## src/rtl/passcode_lock_pkg.sv

```systemverilog
// Shared types and default constants for the keypad passcode lock.
package passcode_lock_pkg;

  typedef enum logic [1:0] {
    ST_ENTRY   = 2'd0,
    ST_OPEN    = 2'd1,
    ST_LOCKOUT = 2'd2
  } state_e;

  localparam int DEF_DIGIT_W     = 4;
  localparam int DEF_CODE_LEN    = 4;
  localparam int DEF_MAX_TRIES   = 3;
  localparam int DEF_LOCK_CYCLES = 16;
  // First digit sits in the most significant nibble.
  localparam logic [DEF_CODE_LEN*DEF_DIGIT_W-1:0] DEF_CODE = {4'd1, 4'd8, 4'd6, 4'd5};

endpackage

```

## src/rtl/lockout_timer.sv

```systemverilog
// Down-counter that times the lockout window; done_o is high once the count hits zero.
module lockout_timer
  import passcode_lock_pkg::*;
#(
  parameter int CNT_W = 5
) (
  input  logic             clk,
  input  logic             reset,
  input  logic             load_i,
  input  logic [CNT_W-1:0] load_val_i,
  input  logic             en_i,
  output logic             done_o
);

  logic [CNT_W-1:0] cnt_q;

  always_ff @(posedge clk or posedge reset) begin
    if (reset) begin
      cnt_q <= '0;
    end else if (load_i) begin
      cnt_q <= load_val_i;
    end else if (en_i && (cnt_q != '0)) begin
      cnt_q <= cnt_q - CNT_W'(1);
    end
  end

  assign done_o = (cnt_q == '0);

endmodule

```

## src/rtl/passcode_lock.sv

```systemverilog
// Keypad passcode lock: digit-by-digit entry, failed-try lockout and in-place code programming.
module passcode_lock
  import passcode_lock_pkg::*;
#(
  parameter int DIGIT_W     = DEF_DIGIT_W,
  parameter int CODE_LEN    = DEF_CODE_LEN,
  parameter int MAX_TRIES   = DEF_MAX_TRIES,
  parameter int LOCK_CYCLES = DEF_LOCK_CYCLES,
  parameter logic [CODE_LEN*DIGIT_W-1:0] DEFAULT_CODE = DEF_CODE
) (
  input  logic                              clk,
  input  logic                              reset,
  input  logic                              digit_valid,
  input  logic [DIGIT_W-1:0]                digit,
  input  logic                              clear,
  input  logic                              prog_en,
  input  logic                              relock,
  output logic                              unlocked,
  output logic                              fail,
  output logic                              locked_out,
  output logic                              prog_done,
  output logic [$clog2(CODE_LEN+1)-1:0]     digit_cnt
);

  localparam int CW  = $clog2(CODE_LEN+1);
  localparam int IW  = $clog2(CODE_LEN);
  localparam int TRW = $clog2(MAX_TRIES+1);
  localparam int TMW = $clog2(LOCK_CYCLES+1);
  localparam logic [CW-1:0]  LAST_CNT  = CW'(CODE_LEN-1);
  localparam logic [TRW-1:0] LAST_TRY  = TRW'(MAX_TRIES-1);
  localparam logic [TMW-1:0] LOCK_LOAD = TMW'(LOCK_CYCLES-1);

  state_e             state_q, state_d;
  logic [CW-1:0]      cnt_q, cnt_d;
  logic               err_q, err_d;
  logic [TRW-1:0]     tries_q, tries_d;
  logic               unlocked_q, fail_q, locked_out_q, prog_done_q;
  logic               fail_d, prog_done_d;
  logic               commit, shadow_we, timer_load, timer_done;
  logic [DIGIT_W-1:0] code_q   [CODE_LEN];
  logic [DIGIT_W-1:0] shadow_q [CODE_LEN];
  logic [IW-1:0]      idx;
  logic               mismatch;

  assign idx      = cnt_q[IW-1:0];
  assign mismatch = (digit != code_q[idx]);

  always_comb begin
    state_d     = state_q;
    cnt_d       = cnt_q;
    err_d       = err_q;
    tries_d     = tries_q;
    fail_d      = 1'b0;
    prog_done_d = 1'b0;
    commit      = 1'b0;
    shadow_we   = 1'b0;
    timer_load  = 1'b0;
    unique case (state_q)
      ST_ENTRY: begin
        if (clear) begin
          cnt_d = '0;
          err_d = 1'b0;
        end else if (digit_valid) begin
          if (cnt_q == LAST_CNT) begin
            cnt_d = '0;
            err_d = 1'b0;
            if (err_q || mismatch) begin
              fail_d = 1'b1;
              if (tries_q == LAST_TRY) begin
                tries_d    = '0;
                state_d    = ST_LOCKOUT;
                timer_load = 1'b1;
              end else begin
                tries_d = tries_q + TRW'(1);
              end
            end else begin
              tries_d = '0;
              state_d = ST_OPEN;
            end
          end else begin
            cnt_d = cnt_q + CW'(1);
            err_d = err_q | mismatch;
          end
        end
      end
      ST_OPEN: begin
        if (relock) begin
          state_d = ST_ENTRY;
          cnt_d   = '0;
        end else if (clear) begin
          cnt_d = '0;
        end else if (digit_valid && prog_en) begin
          shadow_we = 1'b1;
          if (cnt_q == LAST_CNT) begin
            cnt_d       = '0;
            commit      = 1'b1;
            prog_done_d = 1'b1;
          end else begin
            cnt_d = cnt_q + CW'(1);
          end
        end
      end
      ST_LOCKOUT: begin
        if (timer_done) begin
          state_d = ST_ENTRY;
          cnt_d   = '0;
        end
      end
      default: state_d = ST_ENTRY;
    endcase
  end

  always_ff @(posedge clk or posedge reset) begin
    if (reset) begin
      state_q      <= ST_ENTRY;
      cnt_q        <= '0;
      err_q        <= 1'b0;
      tries_q      <= '0;
      unlocked_q   <= 1'b0;
      fail_q       <= 1'b0;
      locked_out_q <= 1'b0;
      prog_done_q  <= 1'b0;
    end else begin
      state_q      <= state_d;
      cnt_q        <= cnt_d;
      err_q        <= err_d;
      tries_q      <= tries_d;
      unlocked_q   <= (state_d == ST_OPEN);
      fail_q       <= fail_d;
      locked_out_q <= (state_d == ST_LOCKOUT);
      prog_done_q  <= prog_done_d;
    end
  end

  // The final digit bypasses the shadow so the whole code swaps in one edge.
  always_ff @(posedge clk or posedge reset) begin
    if (reset) begin
      for (int i = 0; i < CODE_LEN; i++)
        code_q[i] <= DEFAULT_CODE[(CODE_LEN-1-i)*DIGIT_W +: DIGIT_W];
    end else if (commit) begin
      for (int i = 0; i < CODE_LEN-1; i++)
        code_q[i] <= shadow_q[i];
      code_q[CODE_LEN-1] <= digit;
    end
  end

  always_ff @(posedge clk) begin
    if (shadow_we) shadow_q[idx] <= digit;
  end

  lockout_timer #(.CNT_W(TMW)) u_timer (
    .clk        (clk),
    .reset      (reset),
    .load_i     (timer_load),
    .load_val_i (LOCK_LOAD),
    .en_i       (state_q == ST_LOCKOUT),
    .done_o     (timer_done)
  );

  assign unlocked   = unlocked_q;
  assign fail       = fail_q;
  assign locked_out = locked_out_q;
  assign prog_done  = prog_done_q;
  assign digit_cnt  = cnt_q;

endmodule

```

## config.mk

```make
export PLATFORM = asap7
export DESIGN_NAME = passcode_lock
export DESIGN_NICKNAME = d
export VERILOG_FILES = /design/src/rtl/passcode_lock_pkg.sv /design/src/rtl/lockout_timer.sv /design/src/rtl/passcode_lock.sv
export SDC_FILE = /design/constraint.sdc
export NUM_CORES = 1
export LEC_CHECK = 0
export ABC_AREA = 1
export BUFFER_PORTS_ARGS = -buffer_cell BUFx2_ASAP7_75t_R
export CAP_MARGIN = 5
export CORE_MARGIN = 0.75
export CORE_UTILIZATION = 45
export CORNER = WC
export DETAILED_ROUTE_END_ITERATION = 8
export PLACE_DENSITY = 0.62
export SETUP_SLACK_MARGIN = 15.0
export SLEW_MARGIN = 20
export SYNTH_ARGS = -nofsm -noshare
export SYNTH_HDL_FRONTEND = slang
export SYNTH_SLANG_ARGS = --single-unit
```

## constraint.sdc

```tcl
# times in ps, capacitances in fF
create_clock -name clk -period 468 [get_ports clk]
set_input_delay 23.4 -clock clk [delete_from_list [all_inputs] [get_ports clk]]
set_output_delay 23.4 -clock clk [all_outputs]
set_load 10 [all_outputs]
```

==> metrics.yaml, run 1 <==
grt_pass1_wl_um: 904
gr-total-overflow: 0
clockRootBuffer: "BUFx2"
io_buffer_count: 16
synth.yosys.warnings: 1
gr-usage-all-layers: 0.0664
peakVddDrop_mv: 1.81
utilization: 0.554
maxCapViolations: 0
worst_pin_slew_ps: 173
clkLatencyLatePin_ps: 81
whs_endpoint: "err_q"
vias_per_cell: 5.57
die_y_um: 10.3
antenna_cells: 0
hpwl_um: 400
crit_type: "flop to flop"
cp_data_required_time_ps: 518
timing.rr.end: "u_timer.cnt_q[0]"
finalCritPeriodShare: 0.932
area_growth_pct: 20.2
synth_ff_type: "DFFASRHQNx1"
crit_fanout: 7
synthArstFlopShare: 0.721
finalMaxSlewViolations: 0
num_io_pins: 17
initial_core_util: 0.461
cts_max_path_buffers: 2
core_um2: 76.0
wire_per_inst_um: 1.40
yosysSeqAreaShare: 0.435
dr_total_vias: 2216
max_freq_mhz: 2290
nets: 343
first_pass_iters: 2
gp_congestion: 0.551
rsz0062_at_grt: "yes"
synth_cell_types: 33
ant_nets: 0
r2r_cells: 10
tns_ps: 0
drtIter0Drc: 48
setup_viol: 0
die_w_um: 10.3
drcViolationCount: 0
powerDensity_mw_per_mm2: 7160
cts_sinks: 43
netlist_instances: 257
htreeDepth: 2
startpoint_type: "flop"
dieArea_um2: 107
holdWs_ps: 4.64
min_delay_path_depth: 4
detail_route.wirelength_um: 557
min_period_ps: 436
arrival_ps: 486
r2r_setup_slack_ps: 32
hold_start: "clear"
avgSynthCellArea_um2: 0.136
min_path_type: "input pin to flop"
grt_pass1_vias: 1989
hold_violations: 0
synth_seq_cells: 43
fin_skew_ps: 8.75
grt_max_degree: 34
drive_above_1_share: 0.251
synthesis.area_um2: 35.1
status: "complete, no violations"
r2r-start: "digit_cnt[0]"
cts_tree: "built"
crit_path_end_kind: "flop"
maxSlewHeadroom: 0.459
row_count: 32
crit_start: "digit_cnt[0]"
clk_pin_slew_ps: 57
power.total_w: 0.000301
cts_inserted_buffers: 5
leakage_nw: 443
## timing repair
| item | CTS | global route |
|---|---|---|
| pin swaps | 0 | 10 |
| setup buffers | 1 | 12 |
| hold buffers | 12 | 1 |
| resized for setup | 0 | 15 |
| endpoints found under the hold margin | 40 | 1 |
| setup endpoints to repair | 4 | 7 |
## sequential cells by signal (all words and copies together) (netlist names)
signal,count
fail,1
prog_done,1
tries_q,2
state_q,1
shadow_q,12
digit_cnt,3
err_q,1
code_q,16
locked_out,1
u_timer.cnt_q,5
## placed cells by master, fill, tap and decap left out, types with 4 or more instances in the layout
cell         synthesis  routed
AO21x1              30      30
AOI21x1              6       6
BUFx2                2      45
BUFx6f               4       4
DFFASRHQNx1         31      31
DFFHQNx1            12      12
INVx1               39      38
NAND2x1             19      19
NAND3x1              4       4
NOR2x1              47      43
NOR2x2               4       8
OA21x2               4       4
OAI21x1             23      23
TIEHIx1              1      31
## synth_stat cells, types with 2 or more instances
cell / instances / share of area
AOI21x1: 6 / 0.020
NOR3x1: 3 / 0.014
NAND2x2: 2 / 0.0083
AND2x2: 3 / 0.0075
BUFx6f: 4 / 0.017
NAND2x1: 19 / 0.047
AND3x1: 2 / 0.0050
DFFHQNx1: 12 / 0.10
NOR2x2: 4 / 0.017
OR3x1: 2 / 0.0050
XOR2x2: 3 / 0.014
OAI21x1: 23 / 0.077
DFFASRHQNx1: 31 / 0.34
NAND3x1: 4 / 0.018
INVx1: 39 / 0.049
AO21x1: 30 / 0.075
NOR2x1: 47 / 0.12
AND4x1: 3 / 0.0087
BUFx12f: 2 / 0.015
OA21x2: 4 / 0.012
BUFx2: 2 / 0.0042
## power by group
part	leakage, nW	internal, W	total [W]	switching (W)
Clock	11.9	0.0000194	0.0000463	0.0000269
Sequential	120	0.0000881	0.0000981	0.00000984
Combinational	311	0.0000668	0.000157	0.0000900
## area by class of cell
cell class	count	area, um^2
Clock inverter	1	0.0729
Timing Repair Buffer	48	4.23
Fill cell	426	33.9
Tie cell	31	1.36
Multi-Input combinational cell	161	16.6
Inverter	43	2.08
Sequential cell	43	15.3
Clock buffer	7	0.685
Tap cell	64	1.87
## worst max-delay path, cell delays in order, from the launching register on
cell and delay (ps):
DFFASRHQNx1 104, BUFx6f 46, INVx8 20, BUFx12f 30
NOR2x1 17, OAI21x1 23, NAND3x1 25, NAND2x1 20
NAND3x1 37, OAI21x1 51, OAI21x1 31
## per-layer routing
layer | GRT usage | wire (um)
M2 | 0.153 | 234
M3 | 0.133 | 282
M4 | 0.0184 | 28
M5 | 0.0188 | 12
M6 | 0 | 0
M7 | 0 | 0
## cells by family after synthesis
logic type / Yosys count / synth area share
compound gates: 64 / 0.186
flops: 43 / 0.435
xor+xnor: 5 / 0.0233
simple gates: 92 / 0.257
other cells: 1 / 0.00125
buf+inv: 52 / 0.0973
## worst max-delay path by stage
stage,endpoint,slack (ps),depth (start not counted)
final,u_timer.cnt_q[0],32,10
after global routing,u_timer.cnt_q[0],10,10
after CTS,locked_out,21,9
after detailed placement,u_timer.cnt_q[0],21,9
after global placement,u_timer.cnt_q[1],25,10
after floorplan,locked_out,55,10
## metrics by stage
step,setup WS [ps],cells,cell area (um^2)
final,32.0,398,42.1
after global routing,10.3,398,42.1
after CTS,20.8,385,40.4
after detailed placement,21.3,364,38.7
after global placement,24.9,364,38.7
after floorplan,55.2,287,36.4
No activity file was read; power rests on OpenSTA's default activity.
==> run 2, diff against run 1 <==
Settings changed: CTS_BUF_LIST from default to BUFx4_ASAP7_75t_R, MAX_ROUTING_LAYER from default to M5.
==> run 2 against run 1 <==
Against the previous run:
- critical endpoint is now u_timer.cnt_q[1]
- cell area decreased by 2.5%
- count of clock-buffer cells in the layout shrank 2
- flip-flop and latch count unchanged
- critical path type unchanged
- combinational power decreased by 7%
- wire length down 1.3%
- sequential share of layout area rose by 0.94 points
- global-route usage up 1.9 points
- worst setup slack worse by 6.8 ps
- critical path depth fell by 1
- register-to-register slack lost 7 ps
- power down 3.7%
- fmax decreased by 1.5%
==> metrics.yaml, run 2 (synthesized netlist as in run 1, its figures left out) <==
rsz0062_at_grt: "yes"
cp_data_required_time_ps: 517  # about the same
setup_ws_ps: 25.2  # -6.79 ps
maxSlewHeadroom: 0.462  # +0.00223
die_w_um: 10.3  # unchanged
pre_cts_slack_ps: 20.3  # -1.06 ps
status: "complete, no violations"
hpwl_um: 400  # about the same
initial_core_util: 0.461  # unchanged
gp_congestion: 0.584  # +6.0%
vias_per_cell: 5.65  # +1.5%
die_y_um: 10.3  # unchanged
path_depth: 9  # -1
maxCapViolations: 0  # unchanged
gr-usage-all-layers: 0.0859  # +0.0195
powerDensity_mw_per_mm2: 7070  # -1.2%
worst_path_max_delay_cell: "DFFASRHQNx1"
largest_reg_flops: 16  # unchanged
setup_viol: 0  # unchanged
max_freq_mhz: 2260  # -1.5%
stdcell_area_um2: 41.1  # -2.5%
fin_skew_ps: 5.81  # -2.94 ps
n_fill_cell: 418  # -1.9%
r2r-start: "digit_cnt[1]"
power.internal_w: 0.000165  # -5.4%
cp.buffers_inverters: 2  # -1
cts_inserted_buffers: 5  # unchanged
detail_route.wirelength_um: 550  # -1.3%
clk_pin_slew_ps: 38  # -19 ps
worst_pin_slew_ps: 172  # -0.715 ps
drive_above_1_share: 0.228  # -0.0238
htreeDepth: 2  # unchanged
reg.largest.list: "code_q: 16 flops, shadow_q: 12 flops, u_timer.cnt_q: 5 flops"
drcViolationCount: 0  # unchanged
p_sw_frac: 0.430  # +0.0102
drtIter0Drc: 40  # -17%
mostFrequentLayoutCells: "44 x NOR2x1, 38 x INVx1, 31 x DFFASRHQNx1, 31 x TIEHIx1, 31 x BUFx2"
row_count: 32  # unchanged
final_common_cell: "NOR2x1"
peakVddDrop_mv: 2.10  # +16%
io_buffer_count: 16  # unchanged
num_io_pins: 17  # unchanged
crit_type: "flop to flop"
startpoint_type: "flop"
clkLatencyLatePin_ps: 82  # about the same
cts_max_path_buffers: 2  # unchanged
dieArea_um2: 107  # unchanged
r2r_setup_slack_ps: 25  # -7 ps
crit_path_end_kind: "flop"
area_growth_pct: 17.1
finalCritPeriodShare: 0.946  # +0.0145
grt_pass1_vias: 2029  # +2.0%
timing.rr.end: "u_timer.cnt_q[1]"
min_path_type: "input pin to async pin"
crit_fanout: 7  # unchanged
worstPathCellList: "BUFx4f, OAI21x1, NAND2x1, NAND2x1, NAND2x1, NOR2x2, INVx2, OAI21x1, OAI21x1"
dr_total_vias: 2199  # -0.77%
leakage_nw: 424  # -4.3%
min_period_ps: 443  # +6.79 ps
clkPwrFrac: 0.152  # -0.002
multi_input_area_um2: 16.5  # -0.35%
seqPwrFrac: 0.344  # +0.019
arrival_ps: 492  # +6 ps
ant_nets: 0  # unchanged
antenna_cells: 0  # unchanged
grt_max_degree: 34  # unchanged
holdWs_ps: 1.30  # -3.34 ps
combPwrFrac: 0.504  # -0.017
nets: 334  # -2.6%
core_um2: 76.0  # unchanged
largest_register: "code_q"
cts_tree: "built"
register_area_um2: 15.3  # unchanged
grt_pass1_wl_um: 907  # +0.33%
tns_ps: 0  # unchanged
switching_power_w: 0.000125  # -1.3%
gr-total-overflow: 0  # unchanged
path_delay_family: "flip-flops"
clockRootBuffer: "BUFx4"
finalMaxSlewViolations: 0  # unchanged
hold_violations: 0  # unchanged
wire_per_inst_um: 1.41  # +1.0%
max_stage_delay_ps: 128  # +25 ps
cts_sinks: 43  # unchanged
r2r_cells: 9  # -1
first_pass_iters: 2  # unchanged
dpl-instance-area_um2: 38.7  # unchanged
==> run 2: cell types whose count changed in the layout (fill, tap and decap cells not counted), sizes merged <==
cell,delta
BUF,-11
INV,+2
==> run 2: how the worst max path moves through the flow <==
stage	slack [ps]	end	startpoint
after floorplan	55	locked_out	digit_cnt[1]
after global placement	25	u_timer.cnt_q[1]	digit_cnt[0]
after detailed placement	20	u_timer.cnt_q[0]	digit_cnt[0]
after CTS	18	u_timer.cnt_q[0]	digit_cnt[0]
after global routing	9	u_timer.cnt_q[1]	digit_cnt[0]
final	25	u_timer.cnt_q[1]	digit_cnt[1]
==> run 2: power groups by stage <==
| stage | Sequential [W] | Combinational [W] | Clock [W] |
|---|---|---|---|
| floorplan | 0.0000993 | 0.000124 | 0 |
| global placement | 0.000102 | 0.000133 | 0 |
| detailed placement | 0.000102 | 0.000133 | 0 |
| CTS | 0.0000996 | 0.000134 | 0.0000450 |
| global route | 0.000101 | 0.000154 | 0.0000476 |
| finish | 0.000100 | 0.000146 | 0.0000440 |
==> run 2: layer usage <==
metal | part of all wire | wire (um) | global-route usage | vias to the layer above
M1 | - | - | - | 906
M2 | 0.44 | 242 | 0.154 | 1196
M3 | 0.49 | 272 | 0.133 | 80
M4 | 0.044 | 24 | 0.0165 | 17
M5 | 0.022 | 12 | 0.0176 | 0
M6 | 0 | 0 | - | 0
M7 | 0 | 0 | - | -
==> run 2: timing repair <==
action	in CTS	in global routing
setup buffers	0	10
gates resized for setup	0	12
hold endpoints to repair	34	0
setup endpoints to repair	0	8
hold buffers	7	0
==> run 2: tightest hold or removal path, delay by kind of cell <==
kind / cells / cell delay (ps)
buffers and inverters: 3 / 114
==> run 2: through the flow <==
stage	util	cells	power, W
final	0.540	389	0.000290
after global routing	0.540	389	0.000302
after CTS	0.525	379	0.000279
after detailed placement	0.509	364	0.000236
after global placement	0.509	364	0.000235
after floorplan	-	287	0.000223
==> run 2: cell type report <==
type                            count  share of cell area
Inverter                           43              0.0508
Clock buffer                        5              0.0124
Multi-Input combinational cell    161               0.402
Tie cell                           31              0.0330
Tap cell                           64              0.0455
Timing Repair Buffer               39              0.0799
Clock inverter                      3             0.00462
Sequential cell                    43               0.371
==> run 3, diff against run 2 <==
Settings changed: CORE_UTILIZATION 45 to 62, PLACE_DENSITY 0.62 to 0.81.
==> run 3 against run 2 <==
Against the previous run:
- clock power rose by 0.9%
- highest routed layer unchanged
- final cell count fell by 3.9%
- first-iteration DRC count rose by 13%
- cell area fell by 2.6%
- flip-flop and latch count did not move
- core utilization rose by 19 points
==> metrics.yaml, run 3 (synthesized netlist as in run 1, its figures left out) <==
n_fill_cell: 300  # -28%
mostFrequentLayoutCells: "47 x NOR2x1, 39 x INVx1, 31 x DFFASRHQNx1, 31 x TIEHIx1, 31 x BUFx2"
arrival_ps: 489  # -3 ps
cts_inserted_buffers: 5  # unchanged
die_y_um: 9.02  # -13%
io_buffer_count: 16  # unchanged
reg.largest.list: "code_q: 16 flops, shadow_q: 12 flops, u_timer.cnt_q: 5 flops"
cp.buffers_inverters: 2  # unchanged
cts_tree: "built"
rsz0062_at_grt: "yes"
wire_per_inst_um: 1.42  # +0.61%
drcViolationCount: 0  # unchanged
dieArea_um2: 81.3  # -24%
row_count: 27  # -16%
grt_pass1_wl_um: 876  # -3.4%
crit_path_end_kind: "flop"
peakVddDrop_mv: 1.73  # -18%
crit_top_cell: "OAI21x1"
r2r-start: "digit_cnt[0]"
path_delay_family: "flip-flops"
finalCritPeriodShare: 0.938  # -0.00811
gp_congestion: 0.641  # +9.8%
htreeDepth: 2  # unchanged
finalMaxSlewViolations: 0  # unchanged
largest_register: "code_q"
worst_pin_slew_ps: 218  # +46.0 ps
startpoint_type: "flop"
fin_skew_ps: 5.77  # -0.0479 ps
final_common_cell: "NOR2x1"
area_growth_pct: 14.1
clkLatencyLatePin_ps: 82  # about the same
setup_viol: 0  # unchanged
cts_sinks: 43  # unchanged
crit_type: "flop to flop"
tns_ps: 0  # unchanged
cts_max_path_buffers: 2  # unchanged
hpwl_um: 398  # -0.48%
r2r_setup_slack_ps: 29  # +4 ps
powerDensity_mw_per_mm2: 7050  # -0.39%
status: "complete, no violations"
min_period_ps: 439  # -3.80 ps
crit_fanout: 8  # +1
grt_pass1_vias: 1963  # -3.3%
whs_endpoint: "code_q[1]"
cp_data_required_time_ps: 518  # about the same
hold_start: "digit[1]"
worst_path_max_delay_cell: "DFFASRHQNx1"
holdWs_ps: 8.87  # +7.57 ps
num_io_pins: 17  # unchanged
min_delay_path_depth: 3
clk_pin_slew_ps: 39  # +2 ps
antenna_cells: 0  # unchanged
max_stage_delay_ps: 109  # -19 ps
die_w_um: 9.02  # -13%
largest_reg_flops: 16  # unchanged
gr-total-overflow: 0  # unchanged
gr-usage-all-layers: 0.114  # +0.0282
leakage_nw: 405  # -4.6%
min_path_type: "input pin to flop"
drtIter0Drc: 45  # +13%
clockRootBuffer: "BUFx4"
r2r_cells: 9  # unchanged
initial_core_util: 0.641  # +0.180
first_pass_iters: 2  # unchanged
hold_violations: 0  # unchanged
timing.rr.end: "u_timer.cnt_q[3]"
core_um2: 54.7  # -28%
worstPathCellList: "BUFx6f, BUFx2, NOR2x2, OAI21x1, NAND3x1, NAND2x1, NAND3x1, OAI21x1, OAI21x1"
drive_above_1_share: 0.203  # -0.0246
dr_total_vias: 2204  # +0.23%
power.total_w: 0.000282  # -2.9%
ant_nets: 0  # unchanged
detail_route.wirelength_um: 532  # -3.3%
maxCapViolations: 0  # unchanged
vias_per_cell: 5.89  # +4.2%
grt_max_degree: 34  # unchanged
max_freq_mhz: 2280  # +0.86%
maxSlewHeadroom: 0.318  # -0.144
nets: 329  # -1.5%
-- run 3: what timing repair did --
item / in CTS / in global routing
setup buffers: 0 / 4
setup endpoints to repair: 0 / 7
resized for setup: 0 / 1
endpoints found under the hold margin: 43 / 2
hold buffers: 7 / 2
-- run 3: final cells by class --
class / count / area [um^2] / share of cell area
multi-input cells: 161 / 16.3 / 0.409
flip-flops and latches: 43 / 15.3 / 0.381
repair buffers: 34 / 2.70 / 0.0674
inverters: 43 / 2.08 / 0.0521
well taps: 54 / 1.57 / 0.0394
tie cells: 31 / 1.36 / 0.0339
clock buffers: 5 / 0.510 / 0.0128
clock inverters: 3 / 0.190 / 0.00474
-- run 3: tightest hold or removal path, delay by kind of cell --
kind / cells / cell delay (ps)
AOI/OAI and AO/OA: 1 / 34
buffers and inverters: 2 / 59
-- run 3: worst max-delay path by stage --
stage	slack (ps)	to	cells after the start	startpoint
2_1_floorplan	55	locked_out	10	digit_cnt[1]
3_3_place_gp	33	u_timer.cnt_q[0]	10	digit_cnt[0]
3_5_place_dp	24	u_timer.cnt_q[3]	10	digit_cnt[0]
4_1_cts	20	u_timer.cnt_q[3]	10	digit_cnt[0]
5_1_grt	12	u_timer.cnt_q[1]	10	digit_cnt[0]
6_report	29	u_timer.cnt_q[3]	9	digit_cnt[0]
-- run 3: power by group --
group          leakage [nW]  switching (W)   total, W  internal, W
clock network          10.7      0.0000277  0.0000444    0.0000168
registers               120      0.0000110  0.0000995    0.0000883
logic                   274      0.0000844   0.000138    0.0000533
total                   405       0.000123   0.000282     0.000158
-- run 3: layer usage --
| layer | wire length, um | vias up | track usage | share of wire |
|---|---|---|---|---|
| M1 | - | 895 | - | - |
| M3 | 257 | 99 | 0.169 | 0.48 |
| M2 | 218 | 1188 | 0.213 | 0.41 |
| M4 | 41 | 22 | 0.0240 | 0.077 |
| M5 | 14 | 0 | 0.0230 | 0.026 |
| M6 | 0 | 0 | - | 0 |
| M7 | 0 | - | - | 0 |
-- run 3: per-stage QoR --
step / area (um^2) / utilization / cells / setup slack (ps)
floorplan: 36.4 / - / 287 / 55.2
global placement: 38.3 / 0.701 / 353 / 32.6
detailed placement: 38.3 / 0.701 / 353 / 24.1
CTS: 39.5 / 0.723 / 368 / 19.5
global route: 40.0 / 0.731 / 374 / 12.0
finish: 40.0 / 0.731 / 374 / 29.0
